**config.mk**
```make
export PLATFORM = asap7
export DESIGN_NAME = phase_sequencer_flat
export DESIGN_NICKNAME = d
export VERILOG_FILES = /design/src/rtl/phase_sequencer_if.sv /design/src/rtl/phase_sequencer.sv /design/src/flat_wrapper.sv
export SDC_FILE = /design/constraint.sdc
export NUM_CORES = 1
export LEC_CHECK = 0
export BUFFER_PORTS_ARGS = -buffer_cell BUFx2_ASAP7_75t_R
export CELL_PAD_IN_SITES_DETAIL_PLACEMENT = 0
export CELL_PAD_IN_SITES_GLOBAL_PLACEMENT = 2
export CORE_ASPECT_RATIO = 0.7
export CORE_MARGIN = 1
export CORE_UTILIZATION = 37
export CORNER = BC
export DETAILED_ROUTE_END_ITERATION = 10
export GPL_TIMING_DRIVEN = 0
export PLACE_DENSITY = 0.91
export SLEW_MARGIN = 20
export SYNTH_ARGS = -nofsm -noshare
export SYNTH_HDL_FRONTEND = slang
export SYNTH_SLANG_ARGS = --single-unit
export TNS_END_PERCENT = 10
```
**constraint.sdc**
```tcl
# times in ps, capacitances in fF
create_clock -name clk -period 230 [get_ports clk]
set_input_delay 46 -clock clk [delete_from_list [all_inputs] [get_ports clk]]
set_output_delay 46 -clock clk [all_outputs]
set_load 10 [all_outputs]
```
**src/rtl/phase_sequencer_if.sv**
```systemverilog
// Signal bundle between the phase sequencer and its host datapath/controller.
// Carries the STEP line only when STEP_MODE_EN is defined.
interface phase_sequencer_if #(
    parameter int CNT_W = 16
);
    logic             start;
    logic             halt_cmd;
    logic             mem_access;
    logic             mem_ready;
`ifdef STEP_MODE_EN
    logic             step;
`endif
    logic [4:0]       phase;
    logic             ir_load;
    logic             pc_inc;
    logic             mem_en;
    logic             reg_we_en;
    logic             running;
    logic             halted;
    logic             err;
    logic [CNT_W-1:0] instr_cnt;

`ifdef STEP_MODE_EN
    modport master (
        output start, halt_cmd, mem_access, mem_ready, step,
        input  phase, ir_load, pc_inc, mem_en, reg_we_en, running, halted, err, instr_cnt
    );
    modport slave (
        input  start, halt_cmd, mem_access, mem_ready, step,
        output phase, ir_load, pc_inc, mem_en, reg_we_en, running, halted, err, instr_cnt
    );
`else
    modport master (
        output start, halt_cmd, mem_access, mem_ready,
        input  phase, ir_load, pc_inc, mem_en, reg_we_en, running, halted, err, instr_cnt
    );
    modport slave (
        input  start, halt_cmd, mem_access, mem_ready,
        output phase, ir_load, pc_inc, mem_en, reg_we_en, running, halted, err, instr_cnt
    );
`endif
endinterface

```
**src/rtl/phase_sequencer.sv**
```systemverilog
// Five-phase instruction sequencer (IDLE, P1 fetch .. P5 writeback, HALT; PAUSE with STEP_MODE_EN).
// Moore outputs; P4 waits for data memory up to MEM_WAIT_MAX wait cycles, then halts with ERR.
module phase_sequencer #(
    parameter int CNT_W        = 16,
    parameter int MEM_WAIT_MAX = 8
) (
    input  logic              clk,
    input  logic              rst,
    phase_sequencer_if.slave  io_bus
);
    typedef enum logic [2:0] {
        S_IDLE  = 3'd0,
        S_P1    = 3'd1,
        S_P2    = 3'd2,
        S_P3    = 3'd3,
        S_P4    = 3'd4,
        S_P5    = 3'd5,
`ifdef STEP_MODE_EN
        S_HALT  = 3'd6,
        S_PAUSE = 3'd7
`else
        S_HALT  = 3'd6
`endif
    } state_t;

    localparam logic [7:0] WAIT_LIMIT = 8'(MEM_WAIT_MAX);

    state_t           r_state;
    state_t           w_next;
    logic             r_mem_flag;
    logic [7:0]       r_wait;
    logic             r_err;
    logic [CNT_W-1:0] r_instr_cnt;
    logic             w_timeout;

    // Ready in the last allowed wait cycle still completes the access.
    assign w_timeout = r_mem_flag && !io_bus.mem_ready && (r_wait == WAIT_LIMIT);

    always_ff @(posedge clk or posedge rst) begin
        if (rst) r_state <= S_IDLE;
        else     r_state <= w_next;
    end

    always_comb begin
        w_next = r_state;
        case (r_state)
            S_IDLE:  if (io_bus.start) w_next = S_P1;
            S_P1:    w_next = S_P2;
            S_P2:    w_next = io_bus.halt_cmd ? S_HALT : S_P3;
            S_P3:    w_next = S_P4;
            S_P4: begin
                if (!r_mem_flag || io_bus.mem_ready) w_next = S_P5;
                else if (w_timeout)                  w_next = S_HALT;
            end
`ifdef STEP_MODE_EN
            S_P5:    w_next = S_PAUSE;
            S_PAUSE: if (io_bus.step) w_next = S_P1;
`else
            S_P5:    w_next = S_P1;
`endif
            S_HALT:  if (io_bus.start) w_next = S_P1;
            default: w_next = S_IDLE;
        endcase
    end

    always_comb begin
        io_bus.phase     = 5'b00000;
        io_bus.ir_load   = 1'b0;
        io_bus.pc_inc    = 1'b0;
        io_bus.mem_en    = 1'b0;
        io_bus.reg_we_en = 1'b0;
        io_bus.running   = 1'b0;
        io_bus.halted    = 1'b0;
        case (r_state)
            S_P1: begin
                io_bus.phase   = 5'b00001;
                io_bus.ir_load = 1'b1;
                io_bus.pc_inc  = 1'b1;
                io_bus.running = 1'b1;
            end
            S_P2: begin
                io_bus.phase   = 5'b00010;
                io_bus.running = 1'b1;
            end
            S_P3: begin
                io_bus.phase   = 5'b00100;
                io_bus.running = 1'b1;
            end
            S_P4: begin
                io_bus.phase   = 5'b01000;
                io_bus.mem_en  = r_mem_flag;
                io_bus.running = 1'b1;
            end
            S_P5: begin
                io_bus.phase     = 5'b10000;
                io_bus.reg_we_en = 1'b1;
                io_bus.running   = 1'b1;
            end
`ifdef STEP_MODE_EN
            S_PAUSE: io_bus.running = 1'b1;
`endif
            S_HALT:  io_bus.halted = 1'b1;
            default: ;
        endcase
    end

    always_ff @(posedge clk or posedge rst) begin
        if (rst) begin
            r_mem_flag  <= 1'b0;
            r_wait      <= 8'd0;
            r_err       <= 1'b0;
            r_instr_cnt <= '0;
        end else begin
            if (r_state == S_P2) r_mem_flag <= io_bus.mem_access;

            if (r_state != S_P4)                        r_wait <= 8'd0;
            else if (r_mem_flag && !io_bus.mem_ready)   r_wait <= r_wait + 8'd1;

            if (r_state == S_P4 && w_timeout)            r_err <= 1'b1;
            else if (r_state == S_HALT && io_bus.start)  r_err <= 1'b0;

            if (r_state == S_P5 && r_instr_cnt != {CNT_W{1'b1}})
                r_instr_cnt <= r_instr_cnt + 1'b1;
        end
    end

    assign io_bus.err       = r_err;
    assign io_bus.instr_cnt = r_instr_cnt;

endmodule

```
**src/flat_wrapper.sv**
```systemverilog
// flat-port wrapper written by rule: the top's interface ports become plain ports
module phase_sequencer_flat 
#(
    parameter int CNT_W        = 16,
    parameter int MEM_WAIT_MAX = 8
)
  (clk, rst, io_bus_start, io_bus_halt_cmd, io_bus_mem_access, io_bus_mem_ready, io_bus_phase, io_bus_ir_load, io_bus_pc_inc, io_bus_mem_en, io_bus_reg_we_en, io_bus_running, io_bus_halted, io_bus_err, io_bus_instr_cnt);
  phase_sequencer_if #(.CNT_W(CNT_W)) io_bus_i ();
  input  logic clk;
  input  logic rst;
  input wire logic [$bits(io_bus_i.start)-1:0] io_bus_start;
  input wire logic [$bits(io_bus_i.halt_cmd)-1:0] io_bus_halt_cmd;
  input wire logic [$bits(io_bus_i.mem_access)-1:0] io_bus_mem_access;
  input wire logic [$bits(io_bus_i.mem_ready)-1:0] io_bus_mem_ready;
  output wire logic [$bits(io_bus_i.phase)-1:0] io_bus_phase;
  output wire logic [$bits(io_bus_i.ir_load)-1:0] io_bus_ir_load;
  output wire logic [$bits(io_bus_i.pc_inc)-1:0] io_bus_pc_inc;
  output wire logic [$bits(io_bus_i.mem_en)-1:0] io_bus_mem_en;
  output wire logic [$bits(io_bus_i.reg_we_en)-1:0] io_bus_reg_we_en;
  output wire logic [$bits(io_bus_i.running)-1:0] io_bus_running;
  output wire logic [$bits(io_bus_i.halted)-1:0] io_bus_halted;
  output wire logic [$bits(io_bus_i.err)-1:0] io_bus_err;
  output wire logic [$bits(io_bus_i.instr_cnt)-1:0] io_bus_instr_cnt;
  assign io_bus_i.start = io_bus_start;
  assign io_bus_i.halt_cmd = io_bus_halt_cmd;
  assign io_bus_i.mem_access = io_bus_mem_access;
  assign io_bus_i.mem_ready = io_bus_mem_ready;
  assign io_bus_phase = io_bus_i.phase;
  assign io_bus_ir_load = io_bus_i.ir_load;
  assign io_bus_pc_inc = io_bus_i.pc_inc;
  assign io_bus_mem_en = io_bus_i.mem_en;
  assign io_bus_reg_we_en = io_bus_i.reg_we_en;
  assign io_bus_running = io_bus_i.running;
  assign io_bus_halted = io_bus_i.halted;
  assign io_bus_err = io_bus_i.err;
  assign io_bus_instr_cnt = io_bus_i.instr_cnt;
  phase_sequencer #(.CNT_W(CNT_W), .MEM_WAIT_MAX(MEM_WAIT_MAX)) u_core (.clk(clk), .rst(rst), .io_bus(io_bus_i));
endmodule
```
==> Word-level counts from Yosys, hierarchy flattened <==
Index checks and enable logic that the tools add are counted.
{ "op_classes": {"addsub": 2, "eq_ne": 11, "mux": 15, "reduce_logical": 14} }
{ "ops": {"columns": ["cell", "n"], "rows": [
  ["5-bit one-hot mux with 5 select lines", 1],
  ["3-bit one-hot mux with 6 select lines", 1],
  ["16-bit by 1-bit adder with 16-bit output, second input constant", 1],
  ["8-bit two-way mux", 2],
  ["16-bit inequality test, second input constant", 1],
  ["3-bit two-way mux", 4],
  ["3-bit == test, second input constant", 3],
  ["8-bit by 1-bit adder with 8-bit output, second input constant", 1],
  ["8-bit by 4-bit == test with 1-bit output, second input constant", 1],
  ["1-bit two-way mux", 7],
  ["3-bit by 2-bit == test with 1-bit output, second input constant", 2],
  ["1-bit logical AND", 5],
  ["5-bit OR reduction", 1],
  ["2-bit nonzero test", 2],
  ["3-bit by 1-bit == test with 1-bit output, second input constant", 1],
  ["3-bit logical NOT", 1],
  ["3-bit by 1-bit inequality test with 1-bit output, second input constant", 1],
  ["3-bit inequality test, second input constant", 1],
  ["1-bit logical NOT", 2],
  ["2-bit by 1-bit inequality test with 1-bit output, second input constant", 1],
  ["2-bit AND reduction", 1],
  ["2-bit OR reduction", 1],
  ["1-bit logical OR", 1]
]} }
{ "word_totals": {"register_bits": 29, "input_bits": 6, "output_inout_bits": 28, "word_cells": 47} }

==> Depth between registers and ports, before layout <==
Gate-level depths: netlist of run 1.
{ "depth": {"ltp_word": 6, "depth_mapped": 8, "depth_no_buf": 6} }

==> Least setup slack after synthesis of run 1 <==
OpenSTA, ideal clock, no wires.
{ "synth_path": {"kind": "register -> output", "from": "register u_core.r_state[0]", "to": "output port io_bus_pc_inc", "arrival_ps": 170.7, "required_time_ps": 184.0, "slack_ps": 13.3, "stages_incl_launch_ff": 4, "path_buffers": 1, "path_cell_list": "DFFASRHQNx1 -> INVx1 -> AND3x1 -> BUFx2"} }
{ "synth_between": {"elab_chain_cells": 2} }
{ "synth_rtl": {"columns": ["item", "line", "source"], "rows": [
  ["start: declaration", "phase_sequencer.sv:28", "state_t r_state;"],
  ["start signal: assignment", "phase_sequencer.sv:41", "else r_state <= w_next;"],
  ["3-bit by 1-bit == test with 1-bit output", null, null],
  ["1-bit two-way mux", null, null],
  ["end: declaration", "flat_wrapper.sv:17", "output wire logic [$bits(io_bus_i.pc_inc)-1:0] io_bus_pc_inc;"]
]} }
No other way between the ends.

==> Worst setup path after layout of run 1 <==
{ "layout_path": {"from": "register u_core.r_state[2]", "to": "output port io_bus_phase[0]"} }
{ "layout_between": {"elab_chain_cells": 2, "word_cells_on_any_way": 6, "cone_classes": "eq/ne (5); mux (1)"} }
{ "layout_rtl": {"columns": ["item", "line", "source"], "rows": [
  ["3-bit == test, or another cell as far along", "phase_sequencer.sv:74", "case (r_state)"],
  ["5-bit one-hot mux with 5 select lines *", "phase_sequencer.sv:74", null],
  ["end: declaration", "flat_wrapper.sv:15", "output wire logic [$bits(io_bus_i.phase)-1:0] io_bus_phase;"]
]} }
Every way passes the cells marked *; elsewhere a longest branch is shown, timed or not.

==> results of run 1 <==
==> repair_timing <==
item                                    4_1_cts  5_1_grt
resized for setup                            11        3
endpoints found under the hold margin         0        0
pin swaps                                     0        1
setup buffers                                 2        3
endpoints found under the setup margin        5        2
==> where the power goes <==
| part | internal, mW | switching (mW) | total, mW |
|---|---|---|---|
| combinational | 0.224 | 0.358 | 0.583 |
| clock | 0.0541 | 0.0611 | 0.115 |
| sequential | 0.182 | 0.0317 | 0.214 |
==> worst max-delay path, stage by stage (launching register included) <==
cell and delay [ps]:
DFFASRHQNx1_ASAP7_75t_R 44, BUFx10_ASAP7_75t_R 19, BUFx3_ASAP7_75t_R 14, AND3x1_ASAP7_75t_R 23
BUFx2_ASAP7_75t_R 16, BUFx2_ASAP7_75t_R 25
==> cell type report <==
cell class                 count  area, um^2  share of cell area
timing repair buffer          38       2.974              0.1004
inverter                      26       1.327             0.04481
clock buffer                   7      0.6124             0.02068
buffer                         6      0.7144             0.02413
multi-input combinational     90       10.32              0.3486
sequential                    29       10.99              0.3712
tap                           48       1.400             0.04727
tie                           29       1.268             0.04284
==> cells by family after synthesis <==
logic type	synth area share
flip-flops	0.4721
other	0.001879
AO/OA/AOI/OAI	0.08829
AND/OR/NAND/NOR	0.2430
XOR/XNOR	0.1071
buffers and inverters	0.08766
==> sequential cells by signal (all words and copies together) (netlist names) <==
name / flops
u_core.r_mem_flag: 1
u_core.io_bus.instr_cnt: 16
u_core.r_wait: 8
u_core.r_state: 3
u_core.io_bus.err: 1
==> path summary, 6_finish.rpt <==
| check | to | slack [ps] | cells after the start | start |
|---|---|---|---|---|
| worst max register to register | u_core.io_bus.instr_cnt[9] | 16 | 6 | u_core.io_bus.instr_cnt[3] |
| worst max-delay path | io_bus_phase[0] | 6 | 5 | u_core.r_state[2] |
| max in group asynchronous | u_core.r_state[2] | 150 | 2 | rst |
| min in group asynchronous | u_core.io_bus.instr_cnt[7] | 54 | 2 | rst |
| worst min register to register | u_core.io_bus.instr_cnt[15] | 40 | 1 | u_core.io_bus.instr_cnt[15] |
| worst min-delay path | u_core.r_state[2] | 25 | 3 | io_bus_halt_cmd |
==> cell usage after synthesis, types with 4 or more instances <==
cell type,number
AND3x1_ASAP7_75t_R,13
INVx1_ASAP7_75t_R,24
OR3x1_ASAP7_75t_R,4
OR3x4_ASAP7_75t_R,5
OAI21x1_ASAP7_75t_R,7
OR3x2_ASAP7_75t_R,4
DFFASRHQNx1_ASAP7_75t_R,29
XNOR2x2_ASAP7_75t_R,6
NAND2x1_ASAP7_75t_R,5
XNOR2x1_ASAP7_75t_R,6
BUFx2_ASAP7_75t_R,4
OR4x1_ASAP7_75t_R,7
AND2x2_ASAP7_75t_R,6
==> per-layer routing <==
layer,vias to the layer above,GRT usage,share of wire
M6,0,0,0
M1,612,-,-
M7,-,0,0
M4,27,0.02393,0.070
M3,86,0.08910,0.42
M2,894,0.1313,0.47
M5,0,0.01857,0.043
==> through the flow <==
| stage | hold WS [ps] | power [mW] | std cells | setup slack [ps] |
|---|---|---|---|---|
| 2_1_floorplan | 37.70 | 0.6763 | 181 | 13.32 |
| 5_1_grt | 24.12 | 0.9429 | 273 | -1.036 |
| 6_report | 25.37 | 0.9117 | 273 | 6.251 |
| 3_3_place_gp | 39.21 | 0.7604 | 262 | 9.507 |
| 3_5_place_dp | 39.50 | 0.7612 | 262 | 8.856 |
| 4_1_cts | 24.79 | 0.9040 | 271 | 1.738 |
==> results.txt, run 1 <==
- Input and output buffers added on the ports amount to 33.
- Final sum of negative setup slack: 0 ps
- Per-cell routed wire length: 1.462 um
- Top FF cell, synth: DFFASRHQNx1_ASAP7_75t_R
- Slew at the pin with the worst max-slew slack: about 170 ps
- The wire-length estimate of the detail-placed layout is 309 um.
* Maximum number of pins on one net before global-route repair: 30
- Sinks on the clock net: 29
- Sequential-to-total area share from yosys stat: 0.4721
- Vias in the first global route: approximately 1500
- The worst-case IR drop observed on VDD is approximately 7.4 mV.
- Path category of the worst min-delay check: in2reg
* Share of synthesized registers carrying an async set or reset: 1.000
* CTS H-Tree Depth: 2
- The number of clock buffers added by TritonCTS is 5.
- Measured against its own limit, the worst slew margin works out to 0.4574.
- The share of synthesized area in the top cell type comes to 0.4721.
* Netlist area before placement: 23.28 um^2
- 0 antenna diodes ended up in the layout.
- The later pin in the worst-skew pair is clocked with a latency of 36 ps.
* WP data arrival: 178 ps
- Avg Cell Area, Syn: 0.1522 um^2
* Synthesis warning total: 1
* Antenna violation net count after detailed routing: 0
- Clock-pin slew reported for the worst setup and hold paths after clock tree synthesis: 18 ps
* FMAX: 4.469 GHz
- Routed vias: 1619
- Number of different library cells in the post-synthesis netlist: 33
- The number of hold-slack violations in the final timing report is 0.
* Height of the die: 8.637 um
- The library cells used most frequently in the layout, excluding fill and tap cells, are 39 x BUFx2_ASAP7_75t_R, 29 x DFFASRHQNx1_ASAP7_75t_R, 29 x TIEHIx1_ASAP7_75t_R, 22 x INVx1_ASAP7_75t_R, 12 x AND3x1_ASAP7_75t_R.
- The first global-routing pass estimated 678 um of wire.
- M4 routed wirelength: 28 um
* Post-synthesis register bit count: 29
* Layout Area Growth over Synthesis: 27.18%
- Layout filler cell count: 355
* CP max FO: 7
* Result of the run: finished, final reports clean
- The final layout contains 231 nets.
- Library cell occupying the most area in the post-synthesis netlist: DFFASRHQNx1_ASAP7_75t_R
- Boundary Pins: 34
- Post-detailed-route DRC marker count: 0
* Synth top area cells: DFFASRHQNx1_ASAP7_75t_R 47%, AND3x1_ASAP7_75t_R 4.9%, INVx1_ASAP7_75t_R 4.5%, XNOR2x1_ASAP7_75t_R 4.5%, XNOR2x2_ASAP7_75t_R 4.1%
- The analysis attributes to cell leakage a power of 15.38 nW.
- The congestion estimate from routability-driven global placement came to 0.5061.
- Counting I/O delays and the setup requirement, the final critical path takes 223.7 ps.
* Number of maximum-capacitance constraint violations: 0
- The worst setup path is captured at an output pin.
- The detailed router finished its first iteration with 41 violations.
- Row Count: 24
- Total die area: just under 100 um^2
- Deepest clock path buffer count: 2
- Using the TritonRoute via totals, the vias-per-cell ratio works out to between 5 and 6.
- Summed over all layers, the routed wires come to 399 um.
* Setup CP Type: reg2out
- Final core utilization: 0.4836
- The floorplan step defined a core boundary enclosing 61.24 um^2.
* Final clock period utilization by the worst path: 0.9728
- Setup violations remaining at the end of the flow were counted as 0.
* Remaining Overflow, GRT: 0
- Initial Utilization: 0.3802
- Data on the critical path is required at its endpoint by 184 ps.
- Crit path launch type: register
- In this run, post-CTS hold repair placed 0 buffers.
- The first detailed-routing pass ran for 2 iterations.
- The detailed router put a total of 186 um of wire on M2.
- Placed standard-cell area: 28.31 um^2
- After routing the design area is just under 30 um^2.
- Power spread over the standard cell area amounts to around 30000 nW/um^2.
- In the final layout, the share of cells above drive strength 1 is 0.4044.
* CTS tree: done
- M3 Routed Length: 166 um
- For this run, the total global-route usage over all layers was measured as 0.05326.
- The clock arrives with 3.152 ps of skew.
* Number of standard cells after synthesis: 153
- Commonest non-fill, non-tap cell in the layout: BUFx2_ASAP7_75t_R
* Fin. max-slew vios: 0
- From left edge to right edge, the die measures 11.48 um.
- Clock root buffer master: BUFx2_ASAP7_75t_R
No activity file was read; power rests on OpenSTA's default activity.
==> inputs of run 2 (changes only) <==
--- a/config.mk
+++ b/config.mk
@@ -15,6 +15,7 @@
 export DETAILED_ROUTE_END_ITERATION = 10
 export GPL_TIMING_DRIVEN = 0
 export PLACE_DENSITY = 0.91
+export SETUP_SLACK_MARGIN = 40.0
 export SLEW_MARGIN = 20
 export SYNTH_ARGS = -nofsm -noshare
 export SYNTH_HDL_FRONTEND = slang
==> run 2 against run 1 <==
Net effect:
- count of clock-buffer cells in the layout did not move
- largest cell class unchanged
- clock power rose by 40%
- clock skew rose by 0.13 ps
- worst hold slack got worse by 2.9 ps
- register-to-register slack barely moved
==> results.txt, run 2 (synthesis gave the netlist of run 1 again) <==
* Result of the run: finished, final reports clean
- The count of final max-slew check failures was 0 (unchanged).
* Area of the core region: 61.24 um^2 (unchanged)
- Commonest non-fill, non-tap cell in the layout: BUFx2_ASAP7_75t_R
- The post-route antenna net violation count came to 0 (unchanged).
- The hold-fix buffer count after cts was 0 (unchanged).
* Setup repair after global routing missed its margin: yes
* M2 WL: 191 um (+2.7%)
- The headroom to the max-slew limit is 0.4430 (-0.01440).
- The pin count of the biggest net entering global routing is 30 (unchanged).
- STA classifies the critical path endpoint as an output pin.
- The number of hold-slack violations in the final timing report came to 0 (unchanged).
* Per-cell routed wire length: 1.507 um (+3.1%)
* Horizontal die dimension: 11.48 um (unchanged)
* Initial DRC count: 26 (-37%)
- Power per unit of standard cell area: 33920 nW/um^2 (+10%)
- Net count of the finished layout: 243 (+5.2%)
- Height of the die: 8.637 um (unchanged)
* CP max FO: 4 (-3)
- The count of unresolved DRC violations after routing is 0 (unchanged).
- Setup CP Type: reg2out
- The worst supply voltage drop on vdd was 6.114 mV (-17%).
* Post-layout minimum cycle time: 218.4 ps (-5.345 ps)
- From synthesis to final layout, the design area changed by 37.32%.
- Clock root buffer master: BUFx2_ASAP7_75t_R
- The H-tree level count was 2 (unchanged).
* Share of final-layout standard cells stronger than drive strength 1: 0.4412 (+0.03673)
- The clock-pin slew reported for the worst setup and hold paths after clock tree synthesis came to 22 ps (+4 ps).
- The number of placement rows is 24 (unchanged).
* Number of flip-flops under the largest register name: 16 (unchanged)
- Leaving out fill and tap cells, the most frequent cells in the layout are 34 x BUFx2_ASAP7_75t_R, 29 x DFFASRHQNx1_ASAP7_75t_R, 29 x TIEHIx1_ASAP7_75t_R, 22 x INVx1_ASAP7_75t_R, 14 x BUFx3_ASAP7_75t_R.
- Final core utilization: 0.5221 (+0.03857)
* Final wirelength: 431 um (+8.0%)
* Number of detailed-routing iterations run before antenna repair: 3 (+1)
* Vias in the first global route: 1491 (+0.54%)
- Layout Skew: 3.281 ps (+0.1284 ps)
- The M3 wire length came to 188 um (+13%).
- CTS tree: done
- The later-pin clock latency in the skew report is 37 ps (about the same).
* Antenna diode count: 0 (unchanged)
- The ratio of final minimum period to clock period came to 0.9496 (-0.02324).
- Number of failing setup endpoints in the final timing report: 0 (unchanged)
* Required time of the worst setup path: 184 ps (about the same)
- The detailed-route vias per instance came to 5.804 (-2.1%).
* Deepest clock path buffer count: 2 (unchanged)
- The number of sinks driven by the clock tree is 29 (unchanged).
* GPL Wtd Cong: 0.5113 (+1.0%)
- Clock buffer count from CTS: 5 (unchanged)
- Leak pwr: 17.97 nW (+17%)
- The remaining global-route overflow came to 0 (unchanged).
* First-pass GRT wire length: 706 um (+4.1%)
- Routed vias: 1660 (+2.5%)
* Slew at the pin with the worst max-slew slack: 178.2 ps (+4.607 ps)
- The max-capacitance violation count is 0 (unchanged).
- Aggregate global-route resource usage: 0.05575 (+0.002488)
* Initial Utilization: 0.3802 (unchanged)
* Highest metal layer with signal wires: M5
* Detail Placement HPWL: 313.8 um (+1.6%)
* Total of buffers placed on input and output ports: 33 (unchanged)
- The wire length on M4 is 33 um (+18%).
* Path category of the worst min-delay check: in2reg
- Final sum of negative setup slack: 0 ps (unchanged)
* WP data arrival: 172 ps (-5 ps)
* Total die area: 99.16 um^2 (unchanged)
* Boundary Pins: 34 (unchanged)
- FMAX: 4.579 GHz (+2.4%)
- Crit path launch type: register
==> run 2: changes by cell type in the layout (fill, tap and decap cells not counted), moves of 2 or more <==
| cell | before | now |
|---|---|---|
| BUFx3_ASAP7_75t_R | 6 | 14 |
| BUFx6f_ASAP7_75t_R | 3 | 10 |
| BUFx2_ASAP7_75t_R | 39 | 34 |
| BUFx12_ASAP7_75t_R | 0 | 2 |
| BUFx12f_ASAP7_75t_R | 0 | 2 |
==> run 2: routing by layer <==
metal,track usage,vias to the layer above
M1,-,637
M2,0.1386,902
M3,0.09283,96
M4,0.02194,25
M5,0.02194,0
M6,0,0
M7,0,-
==> run 2: path summary, 6_finish.rpt <==
kind	slack, ps	depth (start not counted)	to	from
min in group asynchronous	50	2	u_core.r_wait[1]	rst
hold reg to reg	40	1	u_core.io_bus.instr_cnt[15]	u_core.io_bus.instr_cnt[15]
setup reg to reg	16	6	u_core.io_bus.instr_cnt[9]	u_core.io_bus.instr_cnt[3]
hold / removal	22	3	u_core.r_state[2]	io_bus_halt_cmd
setup / recovery	12	6	io_bus_mem_en	u_core.r_state[2]
max in group asynchronous	150	2	u_core.io_bus.instr_cnt[15]	rst
==> run 2: power by group <==
group	total, mW	switching, mW	leakage (nW)	internal [mW]
clock	0.161	0.0710	0.739	0.0903
sequential	0.214	0.0322	3.04	0.182
combinational	0.709	0.387	14.2	0.322
total	1.08	0.491	18.0	0.594
==> run 2: final cells by class <==
type / instances / area [um^2]
tap: 48 / 1.400
clock buffer: 7 / 0.8311
tie: 29 / 1.268
sequential: 29 / 10.99
inverter: 26 / 1.371
buffer: 7 / 0.8748
fill: 338 / 29.26
multi-input combinational: 90 / 10.50
timing repair buffer: 49 / 4.651
clock inverter: 1 / 0.08748
==> run 2: metrics by stage <==
stage | hold WS (ps) | cells | power (mW) | worst slack [ps] | cell area (um^2)
floorplan | 37.70 | 181 | 0.6839 | 29.93 | 24.64
global placement | 39.08 | 262 | 0.7673 | 14.35 | 28.45
detailed placement | 40.06 | 262 | 0.7686 | 14.46 | 28.45
CTS | 21.01 | 285 | 1.074 | 11.05 | 31.81
global route | 19.15 | 286 | 1.116 | 4.403 | 31.97
finish | 22.46 | 286 | 1.084 | 11.60 | 31.97
==> run 2: repair_timing <==
item,in CTS,in global routing
setup buffers,15,1
endpoints found under the hold margin,0,0
pin swaps,1,0
setup endpoints to repair,27,29
gates resized for setup,27,3
gates cloned,0,0
==> run 2: critical path, stage by stage (launching register included) <==
cell and delay (ps):
DFFASRHQNx1_ASAP7_75t_R 45, BUFx10_ASAP7_75t_R 20, INVx6_ASAP7_75t_R 6, AND3x4_ASAP7_75t_R 19, BUFx6f_ASAP7_75t_R 13, AND2x4_ASAP7_75t_R 14
BUFx12f_ASAP7_75t_R 14
==> inputs of run 3 (changes only) <==
--- a/config.mk
+++ b/config.mk
@@ -13,7 +13,7 @@
 export CORE_UTILIZATION = 37
 export CORNER = BC
 export DETAILED_ROUTE_END_ITERATION = 10
-export GPL_TIMING_DRIVEN = 0
+export GPL_ROUTABILITY_DRIVEN = 0
 export PLACE_DENSITY = 0.91
 export SETUP_SLACK_MARGIN = 40.0
 export SLEW_MARGIN = 20
==> constraint.sdc (replaced) <==
# times in ps, capacitances in fF
create_clock -name clk -period 265 [get_ports clk]
set_input_delay 53 -clock clk [delete_from_list [all_inputs] [get_ports clk]]
set_output_delay 53 -clock clk [all_outputs]
set_load 10 [all_outputs]
==> run 3 against run 2 <==
Net effect:
- total power is 26% lower
- worst setup slack better by 31 ps
- combinational power is 27% lower
- highest routed layer unchanged
- via count is 3.0% lower
- design area is 6.4% lower
- die area stayed put
- global-route usage is 0.18 points lower
- first-iteration DRC count is 12% higher
==> results.txt, run 3 (synthesis gave the netlist of run 1 again) <==
- The flow ran to the end, and the final reports show no timing, DRC or antenna violations.
- The slew at the pin with the worst max-slew slack came to 65.19 ps (-113.0 ps).
* Destination of the worst hold path: u_core.r_state[2]
- The setup skew after layout was 2.742 ps (-0.5385 ps).
* Number of cells on the worst reg-to-reg path: 8 (+2)
- The total global-route track usage came to 0.05398 (-0.001775).
* Finished Layout Cells: 275 (-3.8%)
- CTS H-Tree Depth: 2 (unchanged)
* Sinks on the clock net: 29 (unchanged)
- The total of buffers placed on input and output ports came to 33 (unchanged).
- Normalized max-slew margin: 0.7963 (+0.3533)
* Deepest clock path buffer count: 2 (unchanged)
- Worst flop-to-flop path startpoint: u_core.r_state[1]
- Post-detailed-route DRC marker count: 0 (unchanged)
- Subtracting the final worst setup slack from the clock period gives 222.6 ps.
- The pin count of the biggest net entering global routing was 30 (unchanged).
* Nature of the critical path endpoint: output pin
* Fin. max-slew vios: 0 (unchanged)
* Clock latency reported for the late side of the worst-skew pair: 36 ps (about the same)
* Worst Hold Launch: io_bus_halt_cmd
- The area taken by flip-flops and latches is 10.99 um^2 (unchanged).
- Boundary Pins: 34 (unchanged)
* Setup repair after global routing missed its margin: yes
- The final setup violation count is 0 (unchanged).
- Initial DRC count: 29 (+12%)
- Placed standard-cell area: 27.82 um^2 (-2.2%)
- Routed vias: 1610 (-3.0%)
- The CTS buffer count came to 5 (unchanged).
- The clock-pin slew reported for the worst setup and hold paths after clock tree synthesis is 19 ps (-3 ps).
- In this run the clock root is driven by a BUFx2_ASAP7_75t_R.
- The number of global-route vias before repair was 1513 (+1.5%).
* Final clock period utilization by the worst path: 0.8399
- CTS tree: done
- The number of hold-slack violations in the final timing report was 0 (unchanged).
- The power consumption was 0.8056 mW (-26%).
* WP data arrival: 170 ps (-3 ps)
- The worst register-to-register path ends at u_core.io_bus.instr_cnt[11].
* Final sum of negative setup slack: 0 ps (unchanged)
- Height of the die: 8.637 um (unchanged)
* Total die area: 99.16 um^2 (unchanged)
* Setup slack, reg-to-reg: 50 ps (+34 ps)
* CP max FO: 4 (unchanged)
- The final routed wire length divided by cell count came to 1.495 um (-0.83%).
- Worst setup slack after layout: 42.43 ps (+30.83 ps)
- Number of flip-flops under the largest register name: 16 (unchanged)
- The leakage power of the design was 15.80 nW (-12%).
* Hold path cells: 3 (unchanged)
- The required time of the worst setup path was 212 ps (+28 ps).
* VDD IR-drop max: 5.875 mV (-3.9%)
* Total non-filler cell area in the finished layout: 29.92 um^2 (-6.4%)
- Most frequent cells in the layout: 32 x BUFx2_ASAP7_75t_R, 29 x DFFASRHQNx1_ASAP7_75t_R, 29 x TIEHIx1_ASAP7_75t_R, 22 x INVx1_ASAP7_75t_R, 13 x BUFx3_ASAP7_75t_R
- The cell count after placement was 258 (-1.5%).
- The antenna diode instance count is 0 (unchanged).
- Final wirelength: 411 um (-4.6%)
- The x dimension of the die came to 11.48 um (unchanged).
- The multi-input gate area in the final layout is 10.34 um^2 (-1.5%).
* Power per unit of standard cell area: 26930 nW/um^2 (-21%)
- Number of maximum-capacitance constraint violations: 0 (unchanged)
* M3 Routed Length: 176 um (-6.4%)
- The total routed wire length on the M2 layer came to 181 um (-5.2%).
* Net count of the finished layout: 233 (-4.1%)
- Detail Placement HPWL: 311.9 um (-0.61%)
- The worst setup path is launched from a register.
- Timing would allow up to 4.493 GHz.
- Relative to the synthesized area, the layout overhead comes to 28.49%.
* Pre-CTS worst setup slack: 37.66 ps (+23.20 ps)
- Remaining Overflow, GRT: 0 (unchanged)
- The number of filler cells placed in the layout was 324 (-4.1%).
- Via-per-instance ratio: 5.855 (+0.87%)
- Setup CP Type: reg2out
- The min-delay analysis places its worst path in the category in2reg.
* Area of the core region: 61.24 um^2 (unchanged)
- The number of placement rows came to 24 (unchanged).
- M4 routed wirelength: 34 um (+3.0%)
* Antenna violation net count after detailed routing: 0 (unchanged)
- The initial core utilization came to 0.3802 (unchanged).
- The share of final-layout standard cells stronger than drive strength 1 is 0.4141 (-0.02708).
* First-pass GRT wire length: 691 um (-2.1%)
- Number of detailed-routing iterations run before antenna repair: 3 (unchanged)
- Commonest non-fill, non-tap cell in the layout: BUFx2_ASAP7_75t_R
* CTS Hold Bufs: 0 (unchanged)
run 3: cell types whose count changed in the layout (fill, tap and decap cells not counted), sizes merged:
cell | before | now
BUF | 63 | 53
INV | 27 | 26
run 3: worst max path at each step:
stage / start / to
3_5_place_dp: u_core.r_state[1] / u_core.io_bus.instr_cnt[11]
6_report: u_core.r_state[1] / io_bus_phase[0]
3_3_place_gp: u_core.r_state[1] / u_core.io_bus.instr_cnt[11]
5_1_grt: u_core.r_state[1] / io_bus_phase[0]
2_1_floorplan: u_core.r_state[0] / io_bus_pc_inc
4_1_cts: u_core.r_state[2] / io_bus_mem_en
run 3: area by class of cell:
cell class	count	share of cell area
Sequential cell	29	0.3674
Multi-Input combinational cell	90	0.3455
Timing Repair Buffer	46	0.1335
Tap cell	48	0.04678
Inverter	26	0.04386
Tie cell	29	0.04240
Clock buffer	7	0.02047
run 3: what timing repair did:
item | 4_1_cts | 5_1_grt
pin swaps | 1 | 1
setup buffers | 8 | 2
gates resized for setup | 6 | 14
hold endpoints to repair | 0 | 0
endpoints found under the setup margin | 14 | 8
run 3: stage by stage:
stage | util | hold slack [ps]
after CTS | 0.4781 | 30.59
after detailed placement | 0.4543 | 40.07
final | 0.4886 | 31.68
after global placement | 0.4543 | 40.17
after floorplan | - | 37.70
after global routing | 0.4886 | 28.76
run 3: power breakdown:
part	total [mW]	internal (mW)	switching (mW)
clock network	0.100	0.0470	0.0531
logic	0.517	0.205	0.313
registers	0.188	0.158	0.0303
total	0.806	0.410	0.396
run 3: worst max-delay path, stage by stage (launching register included):
cell	delay (ps)
DFFASRHQNx1_ASAP7_75t_R	51
BUFx6f_ASAP7_75t_R	18
BUFx3_ASAP7_75t_R	14
AND3x2_ASAP7_75t_R	27
BUFx4f_ASAP7_75t_R	21
run 3: metal layers:
metal / global-route usage / part of all wire / vias to the layer above
M1: - / - / 617
M2: 0.1346 / 0.44 / 874
M3: 0.08723 / 0.43 / 92
M4: 0.02274 / 0.083 / 27
M5: 0.02278 / 0.044 / 0
M6: 0 / 0 / 0
M7: 0 / 0 / -
